### src/rtl/snake_render_pkg.sv
// Shared types and constants for the snake pixel renderer: coordinate width,
// {R,G,B} colour codes and the segment position record.
package snake_render_pkg;

    localparam int COORD_W = 11;

    localparam logic [2:0] COL_HEAD   = 3'b110;
    localparam logic [2:0] COL_BODY   = 3'b100;
    localparam logic [2:0] COL_BORDER = 3'b100;
    localparam logic [2:0] COL_FOOD   = 3'b001;
    localparam logic [2:0] COL_BG     = 3'b000;

    typedef struct packed {
        logic [COORD_W-1:0] x;
        logic [COORD_W-1:0] y;
    } seg_t;

endpackage

### src/rtl/snake_pixel_renderer_if.sv
// Segment-table load port of the snake renderer: entry writes, length commit
// and the ready back-pressure driven by the renderer.
interface snake_pixel_renderer_if
    import snake_render_pkg::*;
#(
    parameter int SEG_MAX = 32
);
    localparam int IDX_W = $clog2(SEG_MAX);

    logic               seg_wr_en;
    logic               seg_wr_rdy;
    logic [IDX_W-1:0]   seg_wr_idx;
    logic [COORD_W-1:0] seg_wr_x;
    logic [COORD_W-1:0] seg_wr_y;
    logic [IDX_W:0]     seg_len;
    logic               seg_commit;

    modport master (
        output seg_wr_en,
        output seg_wr_idx,
        output seg_wr_x,
        output seg_wr_y,
        output seg_len,
        output seg_commit,
        input  seg_wr_rdy
    );

    modport slave (
        input  seg_wr_en,
        input  seg_wr_idx,
        input  seg_wr_x,
        input  seg_wr_y,
        input  seg_len,
        input  seg_commit,
        output seg_wr_rdy
    );

endinterface

### src/rtl/snake_seg_hit.sv
// Strict box test: pixel (px,py) lies inside segment box sx<px<sx+SEG_SIZE, same for y.
module snake_seg_hit
    import snake_render_pkg::*;
#(
    parameter int SEG_SIZE = 6
) (
    input  logic [COORD_W-1:0] px,
    input  logic [COORD_W-1:0] py,
    input  logic [COORD_W-1:0] sx,
    input  logic [COORD_W-1:0] sy,
    output logic               hit
);

    localparam logic [COORD_W:0] SIZE_EXT = (COORD_W+1)'(SEG_SIZE);

    // One extra bit on the far edge so a box near the top coordinate clips instead of wrapping.
    logic [COORD_W:0] sx_end;
    logic [COORD_W:0] sy_end;

    assign sx_end = {1'b0, sx} + SIZE_EXT;
    assign sy_end = {1'b0, sy} + SIZE_EXT;

    assign hit = (px > sx) && ({1'b0, px} < sx_end) &&
                 (py > sy) && ({1'b0, py} < sy_end);

endmodule

### src/rtl/snake_pixel_renderer.sv
// Snake playfield colour generator: double-buffered segment table, 2-clock pixel pipeline,
// per-frame sticky collision flag. Define SNAKE_FOOD_EN to add the food box and food_eaten.
module snake_pixel_renderer
    import snake_render_pkg::*;
#(
    parameter int SEG_MAX  = 32,
    parameter int SEG_SIZE = 6,
    parameter int BX0      = 10,
    parameter int BX1      = 300,
    parameter int BY0      = 10,
    parameter int BY1      = 310,
    parameter int BT       = 10
) (
    input  logic                  CLK,
    input  logic                  RSTn,
    input  logic                  Ready_Sig,
    input  logic [COORD_W-1:0]    x_sig,
    input  logic [COORD_W-1:0]    y_sig,
    input  logic                  frame_start,
    snake_pixel_renderer_if.slave seg_if,
`ifdef SNAKE_FOOD_EN
    input  logic [COORD_W-1:0]    food_x,
    input  logic [COORD_W-1:0]    food_y,
    output logic                  food_eaten,
`endif
    output logic                  Red_Sig,
    output logic                  Green_Sig,
    output logic                  Blue_Sig,
    output logic                  collide
);

    localparam int IDX_W = $clog2(SEG_MAX);
    localparam int LEN_W = IDX_W + 1;

    localparam logic [LEN_W-1:0]   LEN_MAX  = LEN_W'(SEG_MAX);
    localparam logic [COORD_W-1:0] BX_LO    = COORD_W'(BX0);
    localparam logic [COORD_W-1:0] BX_HI    = COORD_W'(BX1);
    localparam logic [COORD_W-1:0] BY_LO    = COORD_W'(BY0);
    localparam logic [COORD_W-1:0] BY_HI    = COORD_W'(BY1);
    localparam logic [COORD_W-1:0] BX_LO_IN = COORD_W'(BX0 + BT);
    localparam logic [COORD_W-1:0] BX_HI_IN = COORD_W'(BX1 - BT);
    localparam logic [COORD_W-1:0] BY_LO_IN = COORD_W'(BY0 + BT);
    localparam logic [COORD_W-1:0] BY_HI_IN = COORD_W'(BY1 - BT);

    seg_t [SEG_MAX-1:0] shadow_q, shadow_d;
    seg_t [SEG_MAX-1:0] active_q, active_d;
    logic [LEN_W-1:0]   shadow_len_q, shadow_len_d;
    logic [LEN_W-1:0]   active_len_q, active_len_d;
    logic               commit_pend_q, commit_pend_d;

    logic               ready_d1_q, ready_d1_d;
    logic               border_hit_q, border_hit_d;
    logic               head_hit_q, head_hit_d;
    logic               body_hit_q, body_hit_d;
    logic [2:0]         rgb_q, rgb_d;
    logic               coll_acc_q, coll_acc_d;
    logic               collide_q, collide_d;

    logic               wr_accept;
    logic               swap;
    logic [LEN_W-1:0]   commit_len;
    logic [SEG_MAX-1:0] raw_hit;
    logic [SEG_MAX-1:0] valid_hit;
    logic               border_inside;
    logic               border_near;
    logic               coll_hit;

`ifdef SNAKE_FOOD_EN
    seg_t               food_q, food_d;
    logic               food_hit_q, food_hit_d;
    logic               eat_acc_q, eat_acc_d;
    logic               food_eaten_q, food_eaten_d;
    logic               food_raw;
    logic               eat_hit;
`endif

    assign seg_if.seg_wr_rdy = !commit_pend_q;
    assign wr_accept         = seg_if.seg_wr_en && seg_if.seg_wr_rdy;
    assign commit_len        = (seg_if.seg_len > LEN_MAX) ? LEN_MAX : seg_if.seg_len;
    assign swap              = frame_start && (commit_pend_q || seg_if.seg_commit);

    // A commit arriving together with frame_start swaps immediately using its own length;
    // a write in the swap cycle only reaches the shadow copy.
    always_comb begin
        shadow_d      = shadow_q;
        active_d      = active_q;
        shadow_len_d  = shadow_len_q;
        active_len_d  = active_len_q;
        commit_pend_d = commit_pend_q;
        if (wr_accept && (32'(seg_if.seg_wr_idx) < SEG_MAX)) begin
            shadow_d[seg_if.seg_wr_idx] = '{x: seg_if.seg_wr_x, y: seg_if.seg_wr_y};
        end
        if (seg_if.seg_commit) begin
            shadow_len_d  = commit_len;
            commit_pend_d = 1'b1;
        end
        if (swap) begin
            active_d      = shadow_q;
            active_len_d  = seg_if.seg_commit ? commit_len : shadow_len_q;
            commit_pend_d = 1'b0;
        end
    end

    for (genvar i = 0; i < SEG_MAX; i++) begin : g_seg
        snake_seg_hit #(
            .SEG_SIZE (SEG_SIZE)
        ) u_hit (
            .px  (x_sig),
            .py  (y_sig),
            .sx  (active_q[i].x),
            .sy  (active_q[i].y),
            .hit (raw_hit[i])
        );
        assign valid_hit[i] = raw_hit[i] && (LEN_W'(i) < active_len_q);
    end

`ifdef SNAKE_FOOD_EN
    snake_seg_hit #(
        .SEG_SIZE (SEG_SIZE)
    ) u_food_hit (
        .px  (x_sig),
        .py  (y_sig),
        .sx  (food_q.x),
        .sy  (food_q.y),
        .hit (food_raw)
    );
`endif

    assign border_inside = (x_sig > BX_LO) && (x_sig < BX_HI) &&
                           (y_sig > BY_LO) && (y_sig < BY_HI);
    assign border_near   = (x_sig < BX_LO_IN) || (x_sig > BX_HI_IN) ||
                           (y_sig < BY_LO_IN) || (y_sig > BY_HI_IN);

    // Stage 1 classifies the pixel, stage 2 picks the colour; collision flags follow frame boundaries.
    always_comb begin
        ready_d1_d   = Ready_Sig;
        border_hit_d = border_inside && border_near;
        head_hit_d   = valid_hit[0];
        body_hit_d   = |valid_hit[SEG_MAX-1:1];

        rgb_d = COL_BG;
        if (ready_d1_q) begin
            if (head_hit_q) begin
                rgb_d = COL_HEAD;
            end
`ifdef SNAKE_FOOD_EN
            else if (food_hit_q) begin
                rgb_d = COL_FOOD;
            end
`endif
            else if (body_hit_q) begin
                rgb_d = COL_BODY;
            end else if (border_hit_q) begin
                rgb_d = COL_BORDER;
            end
        end

        coll_hit = ready_d1_q && head_hit_q && (body_hit_q || border_hit_q);
        if (frame_start) begin
            collide_d  = coll_acc_q;
            coll_acc_d = coll_hit;
        end else begin
            collide_d  = collide_q;
            coll_acc_d = coll_acc_q | coll_hit;
        end

`ifdef SNAKE_FOOD_EN
        food_hit_d = food_raw;
        food_d     = food_q;
        eat_hit    = ready_d1_q && head_hit_q && food_hit_q;
        if (frame_start) begin
            food_d       = '{x: food_x, y: food_y};
            food_eaten_d = eat_acc_q;
            eat_acc_d    = eat_hit;
        end else begin
            food_eaten_d = food_eaten_q;
            eat_acc_d    = eat_acc_q | eat_hit;
        end
`endif
    end

    always_ff @(posedge CLK or negedge RSTn) begin
        if (!RSTn) begin
            shadow_q      <= '0;
            active_q      <= '0;
            shadow_len_q  <= '0;
            active_len_q  <= '0;
            commit_pend_q <= 1'b0;
            ready_d1_q    <= 1'b0;
            border_hit_q  <= 1'b0;
            head_hit_q    <= 1'b0;
            body_hit_q    <= 1'b0;
            rgb_q         <= COL_BG;
            coll_acc_q    <= 1'b0;
            collide_q     <= 1'b0;
`ifdef SNAKE_FOOD_EN
            food_q        <= '0;
            food_hit_q    <= 1'b0;
            eat_acc_q     <= 1'b0;
            food_eaten_q  <= 1'b0;
`endif
        end else begin
            shadow_q      <= shadow_d;
            active_q      <= active_d;
            shadow_len_q  <= shadow_len_d;
            active_len_q  <= active_len_d;
            commit_pend_q <= commit_pend_d;
            ready_d1_q    <= ready_d1_d;
            border_hit_q  <= border_hit_d;
            head_hit_q    <= head_hit_d;
            body_hit_q    <= body_hit_d;
            rgb_q         <= rgb_d;
            coll_acc_q    <= coll_acc_d;
            collide_q     <= collide_d;
`ifdef SNAKE_FOOD_EN
            food_q        <= food_d;
            food_hit_q    <= food_hit_d;
            eat_acc_q     <= eat_acc_d;
            food_eaten_q  <= food_eaten_d;
`endif
        end
    end

    assign {Red_Sig, Green_Sig, Blue_Sig} = rgb_q;
    assign collide                        = collide_q;
`ifdef SNAKE_FOOD_EN
    assign food_eaten                     = food_eaten_q;
`endif

endmodule

### src/flat_wrapper.sv
// flat-port wrapper written by rule: the top's interface ports become plain ports
module snake_pixel_renderer_flat import snake_render_pkg::*;
#(
    parameter int SEG_MAX  = 32,
    parameter int SEG_SIZE = 6,
    parameter int BX0      = 10,
    parameter int BX1      = 300,
    parameter int BY0      = 10,
    parameter int BY1      = 310,
    parameter int BT       = 10
)
  (CLK, RSTn, Ready_Sig, x_sig, y_sig, frame_start, Red_Sig, Green_Sig, Blue_Sig, collide, seg_if_seg_wr_en, seg_if_seg_wr_idx, seg_if_seg_wr_x, seg_if_seg_wr_y, seg_if_seg_len, seg_if_seg_commit, seg_if_seg_wr_rdy);
  snake_pixel_renderer_if #(.SEG_MAX(SEG_MAX)) seg_if_i ();
  input  logic CLK;
  input  logic RSTn;
  input  logic Ready_Sig;
  input  logic [COORD_W-1:0] x_sig;
  input  logic [COORD_W-1:0] y_sig;
  input  logic frame_start;
  output logic Red_Sig;
  output logic Green_Sig;
  output logic Blue_Sig;
  output logic collide;
  input wire logic [$bits(seg_if_i.seg_wr_en)-1:0] seg_if_seg_wr_en;
  input wire logic [$bits(seg_if_i.seg_wr_idx)-1:0] seg_if_seg_wr_idx;
  input wire logic [$bits(seg_if_i.seg_wr_x)-1:0] seg_if_seg_wr_x;
  input wire logic [$bits(seg_if_i.seg_wr_y)-1:0] seg_if_seg_wr_y;
  input wire logic [$bits(seg_if_i.seg_len)-1:0] seg_if_seg_len;
  input wire logic [$bits(seg_if_i.seg_commit)-1:0] seg_if_seg_commit;
  output wire logic [$bits(seg_if_i.seg_wr_rdy)-1:0] seg_if_seg_wr_rdy;
  assign seg_if_i.seg_wr_en = seg_if_seg_wr_en;
  assign seg_if_i.seg_wr_idx = seg_if_seg_wr_idx;
  assign seg_if_i.seg_wr_x = seg_if_seg_wr_x;
  assign seg_if_i.seg_wr_y = seg_if_seg_wr_y;
  assign seg_if_i.seg_len = seg_if_seg_len;
  assign seg_if_i.seg_commit = seg_if_seg_commit;
  assign seg_if_seg_wr_rdy = seg_if_i.seg_wr_rdy;
  snake_pixel_renderer #(.SEG_MAX(SEG_MAX), .SEG_SIZE(SEG_SIZE), .BX0(BX0), .BX1(BX1), .BY0(BY0), .BY1(BY1), .BT(BT)) u_core (.CLK(CLK), .RSTn(RSTn), .Ready_Sig(Ready_Sig), .x_sig(x_sig), .y_sig(y_sig), .frame_start(frame_start), .seg_if(seg_if_i), .Red_Sig(Red_Sig), .Green_Sig(Green_Sig), .Blue_Sig(Blue_Sig), .collide(collide));
endmodule
### config.mk
export PLATFORM = ihp-sg13g2
export DESIGN_NAME = snake_pixel_renderer_flat
export DESIGN_NICKNAME = d
export VERILOG_FILES = /design/src/rtl/snake_render_pkg.sv /design/src/rtl/snake_pixel_renderer_if.sv /design/src/rtl/snake_seg_hit.sv /design/src/rtl/snake_pixel_renderer.sv /design/src/flat_wrapper.sv
export SDC_FILE = /design/constraint.sdc
export NUM_CORES = 2
export LEC_CHECK = 0
export ABC_AREA = 1
export BUFFER_PORTS_ARGS = -buffer_cell sg13g2_buf_2
export CORE_AREA = 20 20 643 646
export CTS_BUF_LIST = sg13g2_buf_8
export CTS_CLUSTER_DIAMETER = 80
export DETAILED_ROUTE_END_ITERATION = 8
export DIE_AREA = 0 0 663 666
export PLACE_DENSITY = 0.64
export SKIP_LAST_GASP = 1
export SYNTH_ARGS = -nofsm -noshare
export SYNTH_HDL_FRONTEND = slang
export SYNTH_SLANG_ARGS = --single-unit
### constraint.sdc
create_clock -name CLK -period 3.85 [get_ports CLK]
set_clock_uncertainty 0.1 [all_clocks]
set_input_delay 0 -clock CLK [delete_from_list [all_inputs] [get_ports CLK]]
set_output_delay 0 -clock CLK [all_outputs]
set_load 0.01 [all_outputs]
* After elaboration in Yosys (flattened, before gate mapping)
Index checks and enable logic that the tools add are counted.
Storage, ports and cells: register bits after elaboration 1430, output and inout bits 5, logic and storage cells 531
Cells by class: $add $sub $neg 64, magnitude comparators 171, mux-type cells 12, bitwise operators 1, reductions and logical operators 145
Operators by type and width (count):
- $add 11x3->12 const B | 64
- $lt 11x12->1 | 64
- $bwmux 704 | 1
- $gt 11x11->1 | 64
- $logic_and 1x1->1 | 137
- $demux 22 s5 | 1
- $lt 5x6->1 const A | 16
- $lt 4x6->1 const A | 8
- $reduce_or 31->1 | 1
- $lt 3x6->1 const A | 4
- $gt 11x4->1 const B | 2
- $gt 11x9->1 const B | 2
- $lt 11x5->1 const B | 2
- $lt 11x9->1 const B | 2
- $mux 22 | 1
- $lt 1x6->1 const A | 2
- $lt 2x6->1 const A | 2
- $mux 3 | 4
- $mux 6 | 2
- $gt 6x6->1 const B | 1
- $lt 5x6->1 const B | 1
- $ge 5x1->1 const B | 1
- $logic_or 1x1->1 | 5
- $mux 1 | 3
- other kinds (3) | 3

* Logic depth before layout (Yosys ltp)
depth in word-level cells 7, depth in mapped cells 25, depth with buffers taken out 23

* Cells and area by module
From an unflattened synthesis, not the netlist that was laid out.
Unflattened totals: cell total of the unflattened synthesis 12017, area, all modules 164773.9 um2
Modules (own cells, without submodules):
- snake_pixel_renderer | instances 1, cells each 4113, area an instance 100735.3 um2
- snake_seg_hit | instances 32, cells each 247, area an instance 2001.2 um2

* Least setup slack after synthesis
OpenSTA, ideal clock, no wires.
kind reg-to-reg, start register u_core.active_q[694] (netlist bit), end register u_core.body_hit_q, setup time 119 ps, arrival time 1512 ps, data required time 3631 ps, path slack 2120 ps, stages on the path, launching flop included 19, path buffers 3, cell sequence dfrbpq_1 > buf_16 > nor2_2 > nor3_2 > nand3_1 > buf_4 > nand3b_1 > buf_4 > xnor2_1 > a221oi_1 > nand2_2 > nand2_2 > nand2_2 > nor2_2 > nand2_2 > nor2_2 > nand2_2 > nor2_2 > nand2_2
On the way: cells in the longest elaborated chain, start to end 7, elaborated cells between the ends (all ways) 8, classes of those cells add/sub: 1; order compare: 2; reduce/logical: 5
Ends and longest elaborated chain:
- from (decl) | RTL line snake_pixel_renderer.sv:46 | seg_t [SEG_MAX-1:0] active_q, active_d;
- from (signal assigned) | RTL line snake_pixel_renderer.sv:204 | active_q <= active_d;
- $add 11x3->12 | RTL line snake_seg_hit.sv:20 | assign sx_end = {1'b0, sx} + SIZE_EXT;
- $lt 11x12->1 | RTL line snake_seg_hit.sv:23 | assign hit = (px > sx) && ({1'b0, px} < sx_end) &&
- $logic_and 1x1->1 (*) (2 in a row) | RTL line snake_seg_hit.sv:23
- $logic_and 1x1->1 (*) | RTL line snake_seg_hit.sv:24 | (py > sy) && ({1'b0, py} < sy_end);
- $logic_and 1x1->1 (*) | RTL line snake_pixel_renderer.sv:114 | assign valid_hit[i] = raw_hit[i] && (LEN_W'(i) < active_len_q);
- $reduce_or 31->1 (*) | RTL line snake_pixel_renderer.sv:139 | body_hit_d = |valid_hit[SEG_MAX-1:1];
- net u_core.body_hit_d | RTL line snake_pixel_renderer.sv:54 | logic body_hit_q, body_hit_d;
- to (signal assigned) | RTL line snake_pixel_renderer.sv:211 | body_hit_q <= body_hit_d;
- to (decl) | RTL line snake_pixel_renderer.sv:54
The timed path passes the listed nets; every way through them passes the cells marked *. A chain may end at the register's enable or synchronous reset.

* Worst setup path after layout
start input y_sig[10], end register u_core.body_hit_q
On the way: cells in the longest elaborated chain, start to end 5, elaborated cells between the ends (all ways) 156, classes of those cells order compare: 62; reduce/logical: 94
Ends and longest elaborated chain:
- from (decl) | RTL line flat_wrapper.sv:18 | input logic [COORD_W-1:0] y_sig;
- $gt 11x11->1 | RTL line snake_seg_hit.sv:24
- $logic_and 1x1->1 | RTL line snake_seg_hit.sv:23
- $logic_and 1x1->1 | RTL line snake_seg_hit.sv:24
- $logic_and 1x1->1 | RTL line snake_pixel_renderer.sv:114
- $reduce_or 31->1 (*) | RTL line snake_pixel_renderer.sv:139
- net u_core.body_hit_d | RTL line snake_pixel_renderer.sv:54
Marks and branches as above.

==> impl_metrics.sql <==
INSERT INTO impl_metrics (metric_group, metric, value, unit) VALUES
('global_routing', 'grt_first_pass_wirelength', '578100', 'um'),
('hold_path', 'hold-path-cell-count', '4', ''),
('global_routing', 'grt_usage', '11.06', '%'),
('setup_path', 'timing.rr.end', 'u_core.body_hit_q', ''),
('sta', 'clock.fmax', '0.3575', 'GHz'),
('sta', 'max_fanout_violation_count', '1', ''),
('finish', 'final_layout_size_suffix_gt1_share', '7.240', '%'),
('floorplanning', 'dieArea', '441600', 'um2'),
('clock_tree', 'cts_tree', 'built', ''),
('logic_synthesis', 'syn_area_per_cell', '13.92', 'um2'),
('setup_path', 'critical_path_cell_by_cell', 'dlygate4sd3_1, buf_2, buf_1, buf_1, buf_1, buf_1, nor2_1, nor3_1, nand4_1, nor4_1, nor3_1, nand2_1, nor2_2, nand2_2, nand2_2, nor2_2, nand3_1, nor2_2, nand2_2', ''),
('setup_path', 'kind_of_critical_path', 'input pin to flip-flop', ''),
('global_routing', 'antenna_found_initial', '5', ''),
('clock_tree', 'post_cts_resized', '0', ''),
('hold_path', 'timing.hold.worst.start', 'seg_if_seg_wr_y[5]', ''),
('clock_tree', 'clock_path_buffers', '4', ''),
('power_and_ir_drop', 'ir_worst_vdd', '0.01156', 'V'),
('global_routing', 'grt.overflow.total', '0', ''),
('drt', 'wire_per_inst', '31.54', 'um'),
('setup_path', 'rrSetupSlack', '1.25', 'ns'),
('finish', 'final_util', '43.53', '%'),
('sta', 'min_period_over_period', '72.66', '%'),
('logic_synthesis', 'post_synth_inst_count', '11921', ''),
('logic_synthesis', 'postSynthRegisterBits', '1429', ''),
('logic_synthesis', 'netlist_area', '165900', 'um2'),
('clock_tree', 'cts_made_buffers', '238', ''),
('sta', 'hold_violations', '0', ''),
('setup_path', 'critPathRequiredTime', '4.16', 'ns'),
('place', 'detail_placement_hpwl', '314400', 'um'),
('setup_path', 'maximum_fanout_encountered_on_the_critical_timing_path', '8', ''),
('global_routing', 'first_global_vias', '79789', ''),
('sta', 'final-setup-viol-count', '0', ''),
('finish', 'finish.net_count', '12501', ''),
('run_status', 'run_status', 'complete, but fails checks', ''),
('power_and_ir_drop', 'leakage', '14310', 'nW'),
('logic_synthesis', 'synth.most_common_cell', 'nand2_1', ''),
('logic_synthesis', 'netlist-cell-type-count', '41', ''),
('power_and_ir_drop', 'power_density', '247.4', 'nW/um2'),
('place', 'gpl.final_weighted_congestion', '0.5229', ''),
('global_routing', 'grt_max_degree', '17', ''),
('logic_synthesis', 'synthesis.nets', '11982', ''),
('sta', 'tns', '0', 'ns'),
('drt', 'drtAntennaViolNets', '0', ''),
('hold_path', 'min_to', 'u_core.shadow_q[291]', ''),
('clock_tree', 'cts_root_buffer', 'buf_8', ''),
('clock_tree', 'cts.sinks', '1429', ''),
('sta', 'period_needed', '2.797', 'ns'),
('floorplanning', 'die_width', '663', 'um'),
('finish', 'antenna_cells_inserted', '0', ''),
('finish', 'area_growth_syn_to_layout', '1.249', '%'),
('setup_path', 'critical_path.max_stage_delay', '0.40', 'ns'),
('setup_path', 'crit_path_top_delay_cell', 'nor4_1', ''),
('floorplanning', 'start_util', '42.99', '%'),
('sta', 'tightest_slew', '1.036', 'ns'),
('place', 'buffer_ports.inserted', '64', ''),
('drt', 'postRouteWirelength', '393300', 'um'),
('sta', 'relSlewSlack', '58.69', '%'),
('logic_synthesis', 'postSynth.topFlopCell', 'dfrbpq_1', ''),
('setup_path', 'startpoint_type', 'input pin', ''),
('run_status', 'violations_in_the_final_reports', 'max-fanout violations', ''),
('floorplanning', 'ioPinCount', '66', ''),
('setup_path', 'r2r_start', 'u_core.active_len_q[5]', ''),
('floorplanning', 'area_of_the_core', '385900', 'um2'),
('setup_path', 'r2r_cells', '20', ''),
('logic_synthesis', 'synthDominantAreaCellType', 'dfrbpq_1', ''),
('clock_tree', 'clk-insertion-delay-late', '0.53', 'ns'),
('drt', 'vias', '83105', ''),
('sta', 'final_max_slew_viols', '0', ''),
('clock_tree', 'cts_htree_levels', '5', ''),
('floorplanning', 'die_y', '666', 'um'),
('sta', 'rsz0062_at_grt', 'false', '');
==> flip-flops by register name, indices dropped and copies added (netlist names) <==
signal                cells
u_core.collide            1
u_core.shadow_q         704
u_core.active_q         704
u_core.ready_d1_q         1
u_core.commit_pend_q      1
u_core.shadow_len_q       6
u_core.active_len_q       6
u_core.border_hit_q       1
u_core.body_hit_q         1
u_core.rgb_q              2
u_core.coll_acc_q         1
u_core.head_hit_q         1
==> cell usage in the layout, fill, tap and decap left out, types with 196 or more instances in the layout <==
| master | instances |
|---|---|
| nand2_1 | 2943 |
| o21ai_1 | 1619 |
| dfrbpq_1 | 1429 |
| buf_1 | 1146 |
| nor2_1 | 1090 |
| inv_1 | 798 |
| a21oi_1 | 517 |
| xnor2_1 | 336 |
| nand2b_1 | 280 |
| nand3_1 | 277 |
| a22oi_1 | 269 |
| buf_8 | 251 |
| nor3_1 | 196 |
==> logic make-up after synthesis <==
family / count (synthesis) / share of synthesized area [%]
muxes: 144 / 1.577
AOI/OAI and AO/OA: 2485 / 14.12
DFF: 1429 / 42.19
buffers and inverters: 1971 / 12.08
and+or+nand+nor: 5521 / 26.78
xor gates and xnor gates: 370 / 3.237
other: 1 / 0.004374
==> layer usage <==
layer	share of wire [%]	wire, um	GRT usage [%]
Metal5	0.11	440	0
Metal3	46	179400	18.40
Metal4	6.8	26610	0.7459
Metal2	48	186900	25.80
==> critical path: cells and delay by family <==
| family | cells | cell delay, ns |
|---|---|---|
| buf+inv | 6 | 1.50 |
| simple gates | 13 | 1.59 |
==> how the worst max path moves through the flow <==
stage / slack [ns] / end / from / cells after the start
2_1_floorplan: 2.12 / u_core.body_hit_q / u_core.active_q[694] / 18
3_3_place_gp: 0.88 / u_core.body_hit_q / y_sig[10] / 18
3_5_place_dp: 0.82 / u_core.body_hit_q / y_sig[10] / 18
4_1_cts: 1.08 / u_core.body_hit_q / y_sig[10] / 19
5_1_grt: 0.90 / u_core.body_hit_q / y_sig[10] / 19
6_report: 1.05 / u_core.body_hit_q / y_sig[10] / 19
==> final cells by class <==
type                    count  area (um2)  share of cell area (%)
flip-flops and latches   1429       70010                   41.67
repair buffers           1367       11060                   6.585
inverters                 883        5053                   3.008
clock buffers             245        5779                   3.440
tie cells                   1       7.258                0.004320
multi-input cells        8520       75860                   45.16
clock inverters            27       223.2                  0.1328
==> power breakdown <==
| group | internal (mW) | switching (mW) |
|---|---|---|
| clock | 4.74 | 4.09 |
| combinational | 2.98 | 4.88 |
| sequential | 23.5 | 1.34 |
==> what timing repair did <==
| action | CTS | global route |
|---|---|---|
| setup endpoints to repair | 0 | 0 |
| hold endpoints to repair | 342 | 0 |
| hold buffers | 68 | 0 |
==> per-stage QoR <==
stage               hold slack [ns]  instances  power, mW  cell area, um2  setup slack (ns)
floorplan                  -0.06777      11921      31.25          165900             2.120
global placement          -0.006043      12132      32.45          160900            0.8774
detailed placement        -0.005898      12132      32.67          160900            0.8182
CTS                         0.01351      12472      41.38          168000             1.081
global route               0.004075      12472      43.17          168000            0.9017
finish                       0.1022      12472      41.55          168000             1.053
Power figures use the tool's default switching activity.
